--- src/rtl/dmem_pkg.sv ---
// Shared types and helpers for the two-port data-memory controller.
package dmem_pkg;
  localparam int         WORD_W  = 32;
  localparam logic [3:0] BE_FULL = 4'hF;

  typedef enum logic [1:0] {IDLE, EXEC, MERGE_WR, RESP} state_e;

  function automatic logic [WORD_W-1:0] byte_merge(input logic [WORD_W-1:0] wdata,
                                                   input logic [WORD_W-1:0] rdata,
                                                   input logic [3:0]        be);
    logic [WORD_W-1:0] m;
    for (int b = 0; b < 4; b++) m[8*b +: 8] = be[b] ? wdata[8*b +: 8] : rdata[8*b +: 8];
    return m;
  endfunction
endpackage

--- src/rtl/dmem_ctrl_if.sv ---
// Request/response bundle for the two requesters (port 0 = LSU, port 1 = debug/DMA).
interface dmem_ctrl_if;
  logic        p0_valid, p0_ready, p0_we, p0_resp_valid;
  logic [31:0] p0_addr, p0_wdata;
  logic [3:0]  p0_be;
  logic        p1_valid, p1_ready, p1_we, p1_resp_valid;
  logic [31:0] p1_addr, p1_wdata;
  logic [3:0]  p1_be;
  logic [31:0] resp_rdata;
  logic        resp_err;

  modport master (
    output p0_valid, p0_we, p0_addr, p0_wdata, p0_be,
    output p1_valid, p1_we, p1_addr, p1_wdata, p1_be,
    input  p0_ready, p1_ready, p0_resp_valid, p1_resp_valid, resp_rdata, resp_err
  );
  modport slave (
    input  p0_valid, p0_we, p0_addr, p0_wdata, p0_be,
    input  p1_valid, p1_we, p1_addr, p1_wdata, p1_be,
    output p0_ready, p1_ready, p0_resp_valid, p1_resp_valid, resp_rdata, resp_err
  );
endinterface

--- src/rtl/dmem_rr_arb.sv ---
// Two-way round-robin grant; the pointer names the port that wins a tie.
module dmem_rr_arb #(
  parameter bit RESET_PRIO = 1'b0
) (
  input  logic       clk,
  input  logic       rst_n,
  input  logic [1:0] req_i,
  input  logic       adv_i,
  output logic [1:0] gnt_o,
  output logic       gnt_id_o
);
  logic ptr_q;

  always_comb begin
    gnt_id_o = ptr_q;
    if (req_i == 2'b01)      gnt_id_o = 1'b0;
    else if (req_i == 2'b10) gnt_id_o = 1'b1;
    gnt_o = '0;
    if (|req_i) gnt_o[gnt_id_o] = 1'b1;
  end

  // After any grant the other port takes priority.
  always_ff @(posedge clk or negedge rst_n)
    if (!rst_n)     ptr_q <= RESET_PRIO;
    else if (adv_i) ptr_q <= ~gnt_id_o;
endmodule

--- src/rtl/dmem_ctrl.sv ---
// Two-port arbiter/sequencer for the word-write data memory; partial stores run as RMW.
// Optional: define DMEM_CTRL_RANGE_CHK_EN to reject word indices >= DEPTH_WORDS.
module dmem_ctrl
  import dmem_pkg::*;
#(
  parameter int DEPTH_WORDS = 64,
  parameter int RESET_PRIO  = 0
) (
  input  logic        clk,
  input  logic        rst_n,
  dmem_ctrl_if.slave  bus,
  output logic        busy,
  output logic        dm_mem_write,
  output logic [31:0] dm_addr,
  output logic [31:0] dm_wdata,
  input  logic [31:0] dm_rdata
);
  localparam int IDX_W = (DEPTH_WORDS > 1) ? $clog2(DEPTH_WORDS) : 1;

  state_e             state_q;
  logic [1:0]         req, gnt, rvld_q;
  logic               gid, accept;
  logic               sel_we, sel_err;
  logic [29:0]        sel_word;
  logic [31:0]        sel_wdata;
  logic [3:0]         sel_be;
  logic [IDX_W-1:0]   sel_idx, idx_q;
  logic               own_q, we_q, err_q, dm_we_q;
  logic [3:0]         be_q;
  logic [WORD_W-1:0]  dm_wdata_q, rdata_q;

  assign req    = {bus.p1_valid, bus.p0_valid};
  assign accept = (state_q == IDLE) && (|req);

  dmem_rr_arb #(.RESET_PRIO(RESET_PRIO != 0)) u_arb (
    .clk(clk), .rst_n(rst_n), .req_i(req), .adv_i(accept), .gnt_o(gnt), .gnt_id_o(gid)
  );

  assign bus.p0_ready = (state_q == IDLE) & gnt[0];
  assign bus.p1_ready = (state_q == IDLE) & gnt[1];

  assign sel_we    = gid ? bus.p1_we          : bus.p0_we;
  assign sel_word  = gid ? bus.p1_addr[31:2]  : bus.p0_addr[31:2];
  assign sel_wdata = gid ? bus.p1_wdata       : bus.p0_wdata;
  assign sel_be    = gid ? bus.p1_be          : bus.p0_be;
  assign sel_idx   = IDX_W'({2'b00, sel_word} % 32'(DEPTH_WORDS));
`ifdef DMEM_CTRL_RANGE_CHK_EN
  assign sel_err   = ({2'b00, sel_word} >= 32'(DEPTH_WORDS));
`else
  assign sel_err   = 1'b0;
`endif

  // dm_wdata_q doubles as the latched store data until the merge overwrites it.
  always_ff @(posedge clk or negedge rst_n) begin
    if (!rst_n) begin
      state_q    <= IDLE;
      own_q      <= 1'b0;
      we_q       <= 1'b0;
      err_q      <= 1'b0;
      be_q       <= '0;
      idx_q      <= '0;
      dm_we_q    <= 1'b0;
      dm_wdata_q <= '0;
      rdata_q    <= '0;
      rvld_q     <= '0;
    end else begin
      dm_we_q <= 1'b0;
      rvld_q  <= '0;
      case (state_q)
        IDLE: if (accept) begin
          own_q      <= gid;
          we_q       <= sel_we;
          err_q      <= sel_err;
          be_q       <= sel_be;
          idx_q      <= sel_idx;
          dm_wdata_q <= sel_wdata;
          dm_we_q    <= sel_we && (sel_be == BE_FULL) && !sel_err;
          state_q    <= EXEC;
        end
        EXEC: begin
          rdata_q <= (we_q || err_q) ? '0 : dm_rdata;
          if (we_q && !err_q && be_q != BE_FULL && be_q != 4'h0) begin
            dm_wdata_q <= byte_merge(dm_wdata_q, dm_rdata, be_q);
            dm_we_q    <= 1'b1;
            state_q    <= MERGE_WR;
          end else begin
            rvld_q[own_q] <= 1'b1;
            state_q       <= RESP;
          end
        end
        MERGE_WR: begin
          rvld_q[own_q] <= 1'b1;
          state_q       <= RESP;
        end
        default: state_q <= IDLE;
      endcase
    end
  end

  assign busy              = (state_q != IDLE);
  assign dm_mem_write      = dm_we_q;
  assign dm_wdata          = dm_wdata_q;
  assign dm_addr           = 32'({idx_q, 2'b00});
  assign bus.p0_resp_valid = rvld_q[0];
  assign bus.p1_resp_valid = rvld_q[1];
  assign bus.resp_rdata    = rdata_q;
`ifdef DMEM_CTRL_RANGE_CHK_EN
  assign bus.resp_err      = err_q & (|rvld_q);
`else
  assign bus.resp_err      = 1'b0;
`endif
endmodule

--- src/flat_wrapper.sv ---
// flat-port wrapper written by rule: the top's interface ports become plain ports
module dmem_ctrl_flat import dmem_pkg::*;
#(
  parameter int DEPTH_WORDS = 64,
  parameter int RESET_PRIO  = 0
)
  (clk, rst_n, busy, dm_mem_write, dm_addr, dm_wdata, dm_rdata, bus_p0_valid, bus_p0_we, bus_p0_addr, bus_p0_wdata, bus_p0_be, bus_p1_valid, bus_p1_we, bus_p1_addr, bus_p1_wdata, bus_p1_be, bus_p0_ready, bus_p1_ready, bus_p0_resp_valid, bus_p1_resp_valid, bus_resp_rdata, bus_resp_err);
  dmem_ctrl_if bus_i ();
  input  logic clk;
  input  logic rst_n;
  output logic busy;
  output logic dm_mem_write;
  output logic [31:0] dm_addr;
  output logic [31:0] dm_wdata;
  input  logic [31:0] dm_rdata;
  input wire logic [$bits(bus_i.p0_valid)-1:0] bus_p0_valid;
  input wire logic [$bits(bus_i.p0_we)-1:0] bus_p0_we;
  input wire logic [$bits(bus_i.p0_addr)-1:0] bus_p0_addr;
  input wire logic [$bits(bus_i.p0_wdata)-1:0] bus_p0_wdata;
  input wire logic [$bits(bus_i.p0_be)-1:0] bus_p0_be;
  input wire logic [$bits(bus_i.p1_valid)-1:0] bus_p1_valid;
  input wire logic [$bits(bus_i.p1_we)-1:0] bus_p1_we;
  input wire logic [$bits(bus_i.p1_addr)-1:0] bus_p1_addr;
  input wire logic [$bits(bus_i.p1_wdata)-1:0] bus_p1_wdata;
  input wire logic [$bits(bus_i.p1_be)-1:0] bus_p1_be;
  output wire logic [$bits(bus_i.p0_ready)-1:0] bus_p0_ready;
  output wire logic [$bits(bus_i.p1_ready)-1:0] bus_p1_ready;
  output wire logic [$bits(bus_i.p0_resp_valid)-1:0] bus_p0_resp_valid;
  output wire logic [$bits(bus_i.p1_resp_valid)-1:0] bus_p1_resp_valid;
  output wire logic [$bits(bus_i.resp_rdata)-1:0] bus_resp_rdata;
  output wire logic [$bits(bus_i.resp_err)-1:0] bus_resp_err;
  assign bus_i.p0_valid = bus_p0_valid;
  assign bus_i.p0_we = bus_p0_we;
  assign bus_i.p0_addr = bus_p0_addr;
  assign bus_i.p0_wdata = bus_p0_wdata;
  assign bus_i.p0_be = bus_p0_be;
  assign bus_i.p1_valid = bus_p1_valid;
  assign bus_i.p1_we = bus_p1_we;
  assign bus_i.p1_addr = bus_p1_addr;
  assign bus_i.p1_wdata = bus_p1_wdata;
  assign bus_i.p1_be = bus_p1_be;
  assign bus_p0_ready = bus_i.p0_ready;
  assign bus_p1_ready = bus_i.p1_ready;
  assign bus_p0_resp_valid = bus_i.p0_resp_valid;
  assign bus_p1_resp_valid = bus_i.p1_resp_valid;
  assign bus_resp_rdata = bus_i.resp_rdata;
  assign bus_resp_err = bus_i.resp_err;
  dmem_ctrl #(.DEPTH_WORDS(DEPTH_WORDS), .RESET_PRIO(RESET_PRIO)) u_core (.clk(clk), .rst_n(rst_n), .bus(bus_i), .busy(busy), .dm_mem_write(dm_mem_write), .dm_addr(dm_addr), .dm_wdata(dm_wdata), .dm_rdata(dm_rdata));
endmodule
--- config.mk ---
export PLATFORM = ihp-sg13g2
export DESIGN_NAME = dmem_ctrl_flat
export DESIGN_NICKNAME = d
export VERILOG_FILES = /design/src/rtl/dmem_pkg.sv /design/src/rtl/dmem_ctrl_if.sv /design/src/rtl/dmem_rr_arb.sv /design/src/rtl/dmem_ctrl.sv /design/src/flat_wrapper.sv
export SDC_FILE = /design/constraint.sdc
export NUM_CORES = 1
export LEC_CHECK = 0
export BUFFER_PORTS_ARGS = -buffer_cell sg13g2_buf_4
export CAP_MARGIN = 10
export CORE_ASPECT_RATIO = 1.5
export CORE_UTILIZATION = 51
export CTS_CLUSTER_SIZE = 6
export DETAILED_ROUTE_END_ITERATION = 10
export PLACE_DENSITY = 0.94
export SYNTH_ARGS = -nofsm -noshare
export SYNTH_HDL_FRONTEND = slang
export SYNTH_SLANG_ARGS = --single-unit
--- constraint.sdc ---
create_clock -name clk -period 2.7 [get_ports clk]
set_input_delay 0.27 -clock clk [delete_from_list [all_inputs] [get_ports clk]]
set_output_delay 0.27 -clock clk [all_outputs]
set_load 0.005 [all_outputs]
# == After elaboration in Yosys (flattened, before gate mapping) ==
# Index checks and enable logic that the tools add are counted.
# W data, S select, Z words.
# totals
register_bits,82
latchBits,0
ram_bits,0
rom_bits,0
output_inout_bits,103
elab_cells,75
n_memories,0
# op_classes
addsub,0
n_mul,0
n_div,0
order_cmp,4
n_eq_ne,12
shifts,0
mux,27
bitwise,3
reduce_logical,16
# op_table
operator,count
$mux W32,4
$pmux W32 S2,1
$mux W8,4
$reduce_and A4 Y1,4
$mux W1,8
$ne A2 B2 Y1 const B,4
$logic_and A1 B1 Y1,6
$mux W2,3
$mux W6,1
$pmux W2 S3,1
$eq A2 B1 Y1 const B,2
$eq A2 B2 Y1 const B,2
$eq A4 B4 Y1 const B,1
$lt A1 B2 Y1 const B,2
$mux W4,1
$ne A2 B1 Y1 const B,2
$ne A4 B4 Y1 const B,1
$pmux W2 S2,1
$reduce_bool A2 Y1,2
$reduce_bool A4 Y1,1
$and A1 B1 Y1,2
$demux W1 S1,2
$ge A1 B1 Y1 const B,2
$logic_not A2 Y1,1
4 further kinds,4

# == Longest topological paths before layout ==
# Gate-level depths: netlist (run 1).
# depth
depth_word,9
mapped_depth,7
ltp_nobuf,5

# == By module ==
# Synthesis (run 1) repeated with hierarchy kept, for this count alone.
# unflattened
cells_unflattened,527
area_unflattened_um2,7889.5
# modules_own_cells
mod,n_inst,cells_per_inst,area_each_um2
dmem_ctrl,1,515,7740.8
dmem_rr_arb,1,12,148.8

# == Least setup slack after synthesis (run 1) ==
# OpenSTA, ideal clock, no wires.
# synth_timing
path_type,input-to-reg
from,input port bus_p0_valid
to,register u_core.be_q[0]
setup_time_ps,122
arrival_time_ps,908
required_time_ps,2578
path_slack_ps,1670
cell_stages,6
path_cell_list,nand2b_1 -> buf_2 -> a21o_1 -> buf_4 -> mux2_1 -> mux2_1
# synth_via
elab_chain_cells,4
elab_cells_between_ends,8
cone_classes,eq/ne (2); mux (3); reduce/logical (3)
# synth_lines
element,line_no,text
"start, declared",flat_wrapper.sv:16,input wire logic [$bits(bus_i.p0_valid)-1:0] bus_p0_valid;
$eq A2 B2 Y1,dmem_rr_arb.sv:17,else if (req_i == 2'b10) gnt_id_o = 1'b1;
$mux W1,dmem_rr_arb.sv:17,
$mux W1,dmem_rr_arb.sv:16,if (req_i == 2'b01) gnt_id_o = 1'b0;
$mux W4,dmem_ctrl.sv:45,assign sel_be = gid ? bus.p1_be : bus.p0_be;
"end signal, assigned",dmem_ctrl.sv:74,be_q <= sel_be;
"end, declared",dmem_ctrl.sv:29,logic [3:0] be_q;
# Parallel ways exist; a longest one is shown, timed or not.
# A chain may end at the register's enable or synchronous reset.

# == Final worst setup path (run 1) ==
# layout_timing
from,register u_core.u_arb.ptr_q
to,output port bus_p1_ready
# layout_via
elab_chain_cells,8
elab_cells_between_ends,9
cone_classes,order compare (2); mux (5); bitwise (1); reduce/logical (1)
# layout_lines
element,line_no,text
"start, declared",dmem_rr_arb.sv:12,logic ptr_q;
"start signal, assigned",dmem_rr_arb.sv:25,else if (adv_i) ptr_q <= ~gnt_id_o;
$mux W1 (*),dmem_rr_arb.sv:17,
$mux W1 (*),dmem_rr_arb.sv:16,
$lt A1 B2 Y1 (implied by the code) or $ge A1 B1 Y1 (tied branches),dmem_rr_arb.sv:19,if (|req_i) gnt_o[gnt_id_o] = 1'b1;
$logic_and A1 B1 Y1 (implied by the code),dmem_rr_arb.sv:19,
$mux W1 (implied by the code),dmem_rr_arb.sv:19,
$demux W1 S1 (*),dmem_rr_arb.sv:19,
$mux W2 (*),dmem_rr_arb.sv:19,
$and A1 B1 Y1 (*),dmem_ctrl.sv:40,assign bus.p1_ready = (state_q == IDLE) & gnt[1];
"end, declared",flat_wrapper.sv:27,output wire logic [$bits(bus_i.p1_ready)-1:0] bus_p1_ready;
# Every way passes the cells marked *; elsewhere a longest branch is shown, timed or not.

==> impl_metrics.tcl, run 1 <==
set metrics [dict create \
    design_area_um2 11900 \
    totalWireLength_um 24000 \
    fmax_mhz 593 \
    synth_compound_area_share_pct 17.2 \
    drc 0 \
    mostFrequentLayoutCell "buf_4" \
    critPathMaxFanout 8 \
    power-per-cell-area_nw_per_um2 516 \
    synth_xor_area_share_pct 0 \
    metal3RoutedLength_um 9110 \
    dp_hpwl_um 19900 \
    die_h_um 191 \
    p_comb_share_pct 35.9 \
    cts_hold_buf 0 \
    status "finished with violations" \
    drv_cap 0 \
    die_w_um 139 \
    rsz0062_at_grt "no" \
    final_cell_mix "buf_4 (197), o21ai_1 (97), dfrbpq_1 (82)" \
    finalCritPeriodShare_pct 62.5 \
    p_clk_share_pct 21.1 \
    dieArea_um2 26600 \
    slew_headroom_pct 72.5 \
    drv_fanout 1 \
    n_antenna_cell 0 \
    cts-resized-gates 0 \
    start_util_pct 52.8 \
    clk_latency_ns 0.29 \
    avgSynthCellArea_um2 15.7 \
    finClkSkew_ns 0.00399 \
    slew_viol_final 0 \
    ys_types 30 \
    synth-simple-area-share_pct 23.4 \
    cts_root_buf "buf_8" \
    cts_tree "done" \
    clock_sinks 82 \
    p_sw_share_pct 29.1 \
    peakVddDrop_v 0.00957 \
    p_int_mw 4.35 \
    num_tap_cells 0 \
    setup_violations 0 \
    grt_max_degree 17 \
    clockBufferDepth 2 \
    crit_path_end_kind "output port" \
    leakagePower_nw 353 \
    cts_max_level 4 \
    drt_first_pass_iters 5 \
    criticalPathCategory "flip-flop to output port" \
    antenna_left 0 \
    p_total_mw 6.14 \
    dpl_cell_area_um2 11100 \
    grt_pass1_wl_um 35800 \
    synth_mux_area_share_pct 1.97 \
    synthCells 526 \
    ys_seq_area_share_pct 48.5 \
    synth_area_um2 8280 \
    clk_pin_slew_ns 0.03 \
    synth_comb_area_leader "simple AND/OR/NAND/NOR gates" \
    ys_warn_count 1 \
    finalSetupTns_ns 0 \
    syn_to_final_growth_pct 43.8 \
    port_buffers 197 \
    gp_congestion 0.621 \
    worst_slew_pin_slew_ns 0.691 \
    violations "fanout limit" \
    overflow 0 \
    drive_gt1_share_pct 28.7 \
    required_ns 2.43 \
    row_count 40 \
    viasPerCell 6.29 \
    finalHoldViolCount 0 \
    cp.arrival_ns 1.42 \
    grt_use_total_pct 12.3 \
    num_vias 4840 \
    antenna_found_initial 0 \
    synth_ff_type "dfrbpq_1" \
    synth-seq-cells 82 \
    initialDrtViolationCount 442 \
    power.switching_mw 1.79 \
    period_needed_ns 1.69 \
    power_frac_seq_pct 42.9 \
    core_um2 15700 \
    pin_count 277 \
    avgRoutedWirePerCell_um 31.2 \
    grt_pass1_vias 4773 \
    postCtsSetupBuffers 0 \
    nets 931 \
    numCtsBuffers 17 \
    cp-start-kind "flip-flop" \
    hold_path.class "input pin to flip-flop" \
    wl_metal4_um 1850 \
    metal2_length_um 13000 \
]
## stage by stage
stage / worst slack, ns / hold slack (ns) / util [%] / instances
4_1_cts: 1.01 / 0.130 / 75.9 / 769
3_5_place_dp: 0.965 / 0.263 / 70.7 / 738
6_report: 1.01 / 0.153 / 75.9 / 769
2_1_floorplan: 1.67 / 0.241 / - / 552
5_1_grt: 0.885 / 0.141 / 75.9 / 769
3_3_place_gp: 1.04 / 0.252 / 70.7 / 738
## final cells by class
cell class | instances | area [µm²]
timing repair buffer | 261 | 3320
clock inverter | 14 | 76.2
inverter | 3 | 18.1
clock buffer | 17 | 749
sequential | 82 | 4020
tie | 27 | 196
fill | 655 | 3770
multi-input combinational | 365 | 3520
## worst max-delay path, stage by stage, from the launching register on
cell,delay (ns)
dfrbpq_1,0.19
nand2b_1,0.20
a21oi_1,0.32
buf_1,0.24
nor2_1,0.09
buf_4,0.09
## path summary, 6_finish.rpt
path / startpoint / end / slack [ns] / depth (start not counted)
max in group asynchronous: rst_n / u_core.dm_wdata[1] / 1.67 / 4
setup reg to reg: u_core.u_arb.ptr_q / u_core.dm_wdata[7] / 1.10 / 6
hold / removal: dm_rdata[12] / u_core.bus.resp_rdata[12] / 0.15 / 3
min in group asynchronous: rst_n / u_core.dm_wdata[13] / 0.17 / 1
hold reg to reg: u_core.own_q / u_core.rvld_q[0] / 0.26 / 1
setup / recovery: u_core.u_arb.ptr_q / bus_p1_ready / 1.01 / 5
## metal layers
layer | global-route usage, % | vias up | share of wire (%)
Metal1 | - | 2331 | -
Metal2 | 34.5 | 2280 | 54
Metal3 | 15.7 | 229 | 38
Metal4 | 1.56 | 0 | 7.7
Metal5 | 0 | - | 0
## synth_stat cells (6+ instances only)
cell | count | area, µm²
nand3_1 | 45 | 408
buf_1 | 46 | 334
nand2_1 | 80 | 581
a221oi_1 | 32 | 464
o21ai_1 | 97 | 880
buf_2 | 18 | 163
dfrbpq_1 | 82 | 4020
and2_1 | 32 | 290
nand2b_1 | 35 | 318
buf_8 | 6 | 142
mux2_1 | 9 | 163
## sequential cells by signal, summed over array words and instances (netlist names)
signal / count
u_core.own_q: 1
u_core.be_q: 4
u_core.rvld_q: 2
u_core.we_q: 1
u_core.u_arb.ptr_q: 1
u_core.dm_wdata: 32
u_core.state_q: 2
u_core.dm_mem_write: 1
u_core.idx_q: 6
u_core.bus.resp_rdata: 32
## kinds of logic after synthesis
| family | Yosys count |
|---|---|
| flip-flops | 82 |
| AO/OA/AOI/OAI | 136 |
| AND/OR/NAND/NOR | 220 |
| buffers and inverters | 78 |
| other | 1 |
| multiplexers | 9 |
## power by group through the flow
stage | Combinational [mW] | Clock, mW | Sequential (mW)
3_3_place_gp | 2.07 | 0 | 2.62
4_1_cts | 2.20 | 1.31 | 2.64
2_1_floorplan | 1.19 | 0 | 2.60
5_1_grt | 2.42 | 1.37 | 2.68
6_report | 2.21 | 1.30 | 2.64
3_5_place_dp | 2.16 | 0 | 2.65
Power figures use the tool's default switching activity.
==> run 2, diff against run 1 <==
Settings changed: CORE_UTILIZATION 51 to 47, PLACE_DENSITY 0.94 to 0.87.
Clock period 2.7 ns to 1.75 ns, I/O delays scaled along.
==> run 2 against run 1 <==
Effect of this change: the flow still finishes with violations (fanout limit); via count is 1.4% lower; clock power is 55% higher; critical path depth increased by 2; die area is 6.6% higher; total power is 54% higher; register-to-register slack got worse by 0.80 ns; clock skew is 0.0037 ns higher; final cell count grew 1.0%; setup slack worse by 0.71 ns; sequential power rose by 54%; non-clock buffer count is 8 higher; largest power group unchanged; highest routed layer unchanged.
==> impl_metrics.tcl, run 2 (synthesis results as in run 1) <==
set metrics [dict create \
    status "finished with violations" \
    violations "fanout limit" \
    finClkSkew_ns 0.00770 \
    gp_congestion 0.602 \
    dp_hpwl_um 19600 \
    crit_path_end_kind "flip-flop" \
    min_path_cells 3 \
    finalCritPeriodShare_pct 82.7 \
    period_needed_ns 1.45 \
    avgRoutedWirePerCell_um 30.0 \
    numCtsBuffers 17 \
    n_antenna_cell 0 \
    cts_root_buf "buf_8" \
    finalSetupTns_ns 0 \
    nets 939 \
    num_tap_cells 0 \
    slew_headroom_pct 83.8 \
    grt_pass1_wl_um 35100 \
    antenna_found_initial 0 \
    mostFrequentLayoutCell "buf_4" \
    drv_cap 0 \
    peakVddDrop_v 0.0147 \
    drc 0 \
    grt_use_total_pct 11.2 \
    final_cell_mix "buf_4 (197), o21ai_1 (97), dfrbpq_1 (82)" \
    postCtsSetupBuffers 0 \
    critPathMaxFanout 8 \
    pin_count 277 \
    reg2regPathDepth 7 \
    criticalPathCategory "flip-flop to flip-flop" \
    reg2reg_to "u_core.dm_wdata[5]" \
    dpl_cell_area_um2 11100 \
    clk_latency_ns 0.30 \
    cts_max_level 4 \
    drive_gt1_share_pct 29.2 \
    die_h_um 198 \
    ff2ff_setup_slack_ns 0.30 \
    clk_pin_slew_ns 0.03 \
    clock_sinks 82 \
    leakagePower_nw 432 \
    row_count 42 \
    cp.arrival_ns 1.61 \
    cts-resized-gates 0 \
    dieArea_um2 28300 \
    syn_to_final_growth_pct 44.7 \
    grt_max_degree 17 \
    slew_viol_final 0 \
    grt_pass1_vias 4744 \
    totalWireLength_um 23300 \
    worst_slew_pin_slew_ns 0.406 \
    rsz0062_at_grt "no" \
    required_ns 1.91 \
    design_area_um2 12000 \
    initialDrtViolationCount 334 \
    core_um2 17100 \
    start_util_pct 48.3 \
    finalHoldViolCount 0 \
    die_w_um 143 \
    port_buffers 197 \
    hold_end "u_core.bus.resp_rdata[3]" \
    num_vias 4770 \
    cts_hold_buf 0 \
    min_from "dm_rdata[3]" \
    drt_first_pass_iters 4 \
    setup_violations 0 \
    cp-start-kind "flip-flop" \
    cts_tree "done" \
    drv_fanout 1 \
    antenna_left 0 \
    hold_path.class "input pin to flip-flop" \
    clockBufferDepth 2 \
    power-per-cell-area_nw_per_um2 788 \
    overflow 0 \
    fmax_mhz 691 \
    reg2reg_from "u_core.state_q[0]" \
    final_util_pct 69.8 \
    viasPerCell 6.14 \
]
==> run 2: cell types whose count changed in the layout (fill, tap and decap cells not counted), sizes merged <==
cell  before  now
buf      278  286
==> run 2: worst max path at each step <==
stage / from / endpoint / slack (ns) / depth (start not counted)
finish: u_core.state_q[0] / u_core.dm_wdata[5] / 0.30 / 7
CTS: u_core.state_q[0] / u_core.dm_wdata[5] / 0.27 / 7
floorplan: u_core.u_arb.ptr_q / u_core.be_q[0] / 0.77 / 6
global placement: u_core.state_q[0] / u_core.dm_wdata[7] / 0.34 / 7
global route: u_core.state_q[0] / u_core.dm_wdata[5] / 0.10 / 7
detailed placement: u_core.state_q[0] / u_core.dm_wdata[5] / 0.28 / 7
==> run 2: layout make-up <==
| type | count | area, µm² |
|---|---|---|
| fillers | 813 | 5170 |
| flip-flops and latches | 82 | 4020 |
| clock inverters | 14 | 76.2 |
| clock buffers | 17 | 749 |
| repair buffers | 269 | 3390 |
| tie cells | 27 | 196 |
| multi-input cells | 365 | 3520 |
| inverters | 3 | 18.1 |
==> run 2: critical path, stage by stage (launching register included) <==
cell and delay (ns):
dfrbpq_1 0.21, nor2_1 0.16, inv_1 0.10, nor2_1 0.23, buf_2 0.20, buf_1 0.18, o21ai_1 0.12, o21ai_1 0.11
==> run 2: metrics by stage <==
stage | worst slack [ns] | std cells | hold WS, ns | power, mW
global placement | 0.340 | 746 | 0.251 | 7.27
CTS | 0.272 | 777 | 0.0354 | 9.47
global route | 0.103 | 777 | 0.0338 | 9.96
floorplan | 0.768 | 552 | 0.241 | 5.85
finish | 0.303 | 777 | 0.0521 | 9.44
detailed placement | 0.280 | 746 | 0.258 | 7.41
==> run 2: power breakdown <==
part           total, mW  internal, mW  switching (mW)
registers           4.06          3.73           0.330
logic               3.36          1.61            1.74
clock network       2.02          1.39           0.626
==> run 2: layer usage <==
metal	wire (µm)	part of all wire, %	GRT usage [%]
Metal5	0	0	0
Metal4	1120	4.8	0.631
Metal3	9260	40	15.2
Metal2	12900	55	30.3
==> run 3, diff against run 2 <==
Settings changed: CORE_UTILIZATION 47 to 42, PLACE_DENSITY 0.87 to 0.83.
Clock period 1.75 ns to 1.3 ns, I/O delays scaled along.
==> run 3 against run 2 <==
Effect of this change: the run still ends with fanout limit unresolved; combinational power rose by 42%; critical path depth fell by 2; sequential share of layout area fell by 1.0 points; setup slack got worse by 0.26 ns; register-to-register slack got worse by 0.23 ns; first-iteration DRC count fell by 5.1%; final area rose by 3.3%; sequential cell count did not move; die area rose by 9.3%; critical path type is now flip-flop to output port.
==> impl_metrics.tcl, run 3 (synthesis results as in run 1) <==
set metrics [dict create \
    crit_path_end_kind "output port" \
    grt_use_total_pct 10.6 \
    start_util_pct 42.6 \
    slew_headroom_pct 90.3 \
    p_clk_share_pct 20.9 \
    initialDrtViolationCount 317 \
    peakVddDrop_v 0.0149 \
    setup_violations 0 \
    period_needed_ns 1.26 \
    dp_hpwl_um 20400 \
    worst_slew_pin_slew_ns 0.243 \
    p_int_mw 9.24 \
    crit_chain "nor2_1 > buf_2 > and3_1 > buf_2 > buf_4" \
    place_inst 754 \
    cp_top_family "buffers and inverters" \
    grt_pass1_wl_um 36100 \
    finClkSkew_ns 0.00450 \
    nets 961 \
    wl_metal4_um 738 \
    viasPerCell 6.02 \
    finalCritPeriodShare_pct 96.6 \
    overflow 0 \
    n_antenna_cell 0 \
    clockBufferDepth 2 \
    hold_slack_ns 0.0197 \
    design_area_um2 12400 \
    clock_sinks 82 \
    mostFrequentLayoutCell "buf_4" \
    fmax_mhz 797 \
    cts_tree "done" \
    pin_count 277 \
    cts_max_level 4 \
    cpPeakStageDelay_ns 0.22 \
    die_w_um 150 \
    drc 0 \
    metal2_length_um 13300 \
    metal3RoutedLength_um 10200 \
    leakagePower_nw 558 \
    core_um2 19400 \
    dpl_cell_area_um2 11300 \
    required_ns 1.17 \
    port_buffers 197 \
    cp_slowest_cell "dfrbpq_1" \
    path_buf_inv 3 \
    critPathMaxFanout 8 \
    avgRoutedWirePerCell_um 30.4 \
    antenna_found_initial 0 \
    final_cell_mix "buf_4 (198), o21ai_1 (97), dfrbpq_1 (81)" \
    status "finished with violations" \
    numCtsBuffers 17 \
    slew_viol_final 0 \
    drt_first_pass_iters 4 \
    cts_root_buf "buf_8" \
    clk_pin_slew_ns 0.03 \
    antenna_left 0 \
    clk_latency_ns 0.29 \
    violations "fanout limit" \
    drv_cap 0 \
    grt_pass1_vias 4845 \
    criticalPathCategory "flip-flop to output port" \
    row_count 45 \
    drive_gt1_share_pct 31.3 \
    gp_congestion 0.609 \
    power.switching_mw 3.73 \
    die_h_um 207 \
    finalHoldViolCount 0 \
    dieArea_um2 31000 \
    syn_to_final_growth_pct 49.4 \
    p_sw_share_pct 28.7 \
    grt_max_degree 17 \
    p_comb_share_pct 36.8 \
    cp.arrival_ns 1.13 \
    instances_no_fill 799 \
    totalWireLength_um 24300 \
    drv_fanout 1 \
    hold_path.class "input pin to flip-flop" \
    power-per-cell-area_nw_per_um2 1050 \
    cp_common_cell "buf_2" \
    cp-start-kind "flip-flop" \
    num_vias 4806 \
    num_tap_cells 0 \
    power_frac_seq_pct 42.3 \
]
[run 3: cell types whose count changed in the layout (fill, tap and decap cells not counted), sizes merged]
| cell | change |
|---|---|
| dlygate4sd3 | +12 |
| buf | +10 |
[run 3: what timing repair did]
action / in CTS / in global routing
pin swaps: 0 / 1
setup endpoints to repair: 2 / 22
hold endpoints to repair: 8 / 4
hold buffers: 8 / 4
gates resized for setup: 3 / 6
setup buffers: 0 / 2
[run 3: power groups by stage]
| stage | combinational (mW) | sequential (mW) | clock, mW |
|---|---|---|---|
| floorplan | 2.48 | 5.39 | 0 |
| CTS | 4.70 | 5.48 | 2.76 |
| global placement | 4.47 | 5.46 | 0 |
| global route | 5.21 | 5.57 | 2.86 |
| finish | 4.77 | 5.49 | 2.71 |
| detailed placement | 4.65 | 5.50 | 0 |
[run 3: cell type report]
cell class	count	area (µm²)
inverter	3	18.1
timing repair buffer	291	3780
clock inverter	14	76.2
clock buffer	17	749
tie	27	196
multi-input combinational	365	3530
sequential	82	4020
fill	947	7070
[run 3: through the flow]
stage | setup slack, ns | total power, mW | TNS (ns) | utilization, %
final | 0.0448 | 13.0 | 0 | 63.6
after global placement | 0.162 | 9.93 | 0 | 58.1
after global routing | -0.00778 | 13.6 | -0.0122 | 63.6
after detailed placement | 0.0897 | 10.2 | 0 | 58.1
after floorplan | 0.318 | 7.87 | 0 | -
after CTS | 0.0279 | 12.9 | 0 | 63.1
[run 3: metal layers]
metal | vias up | global-route usage (%) | part of all wire (%)
Metal1 | 2394 | - | -
Metal2 | 2284 | 28.3 | 55
Metal3 | 128 | 15.3 | 42
Metal4 | 0 | 0.132 | 3.0
Metal5 | - | 0 | 0
[run 3: path summary, 6_finish.rpt]
kind                                        start  slack [ns]                        end  cells past startpoint
max in group asynchronous                   rst_n        0.83         u_core.dm_wdata[8]                      3
worst min register to register       u_core.own_q        0.27           u_core.rvld_q[0]                      1
worst max-delay path            u_core.state_q[1]        0.04               bus_p0_ready                      5
worst min-delay path                  dm_rdata[7]        0.02   u_core.bus.resp_rdata[7]                      3
worst max register to register  u_core.state_q[1]        0.07        u_core.dm_wdata[10]                      7
min in group asynchronous                   rst_n        0.08  u_core.bus.resp_rdata[26]                      1
[run 3: worst reg2reg max path: stages (launching register included)]
cell	delay, ns
dfrbpq_1	0.22
nor2_1	0.10
inv_1	0.08
nor2_1	0.15
buf_1	0.18
buf_2	0.17
o21ai_1	0.09
o21ai_1	0.12
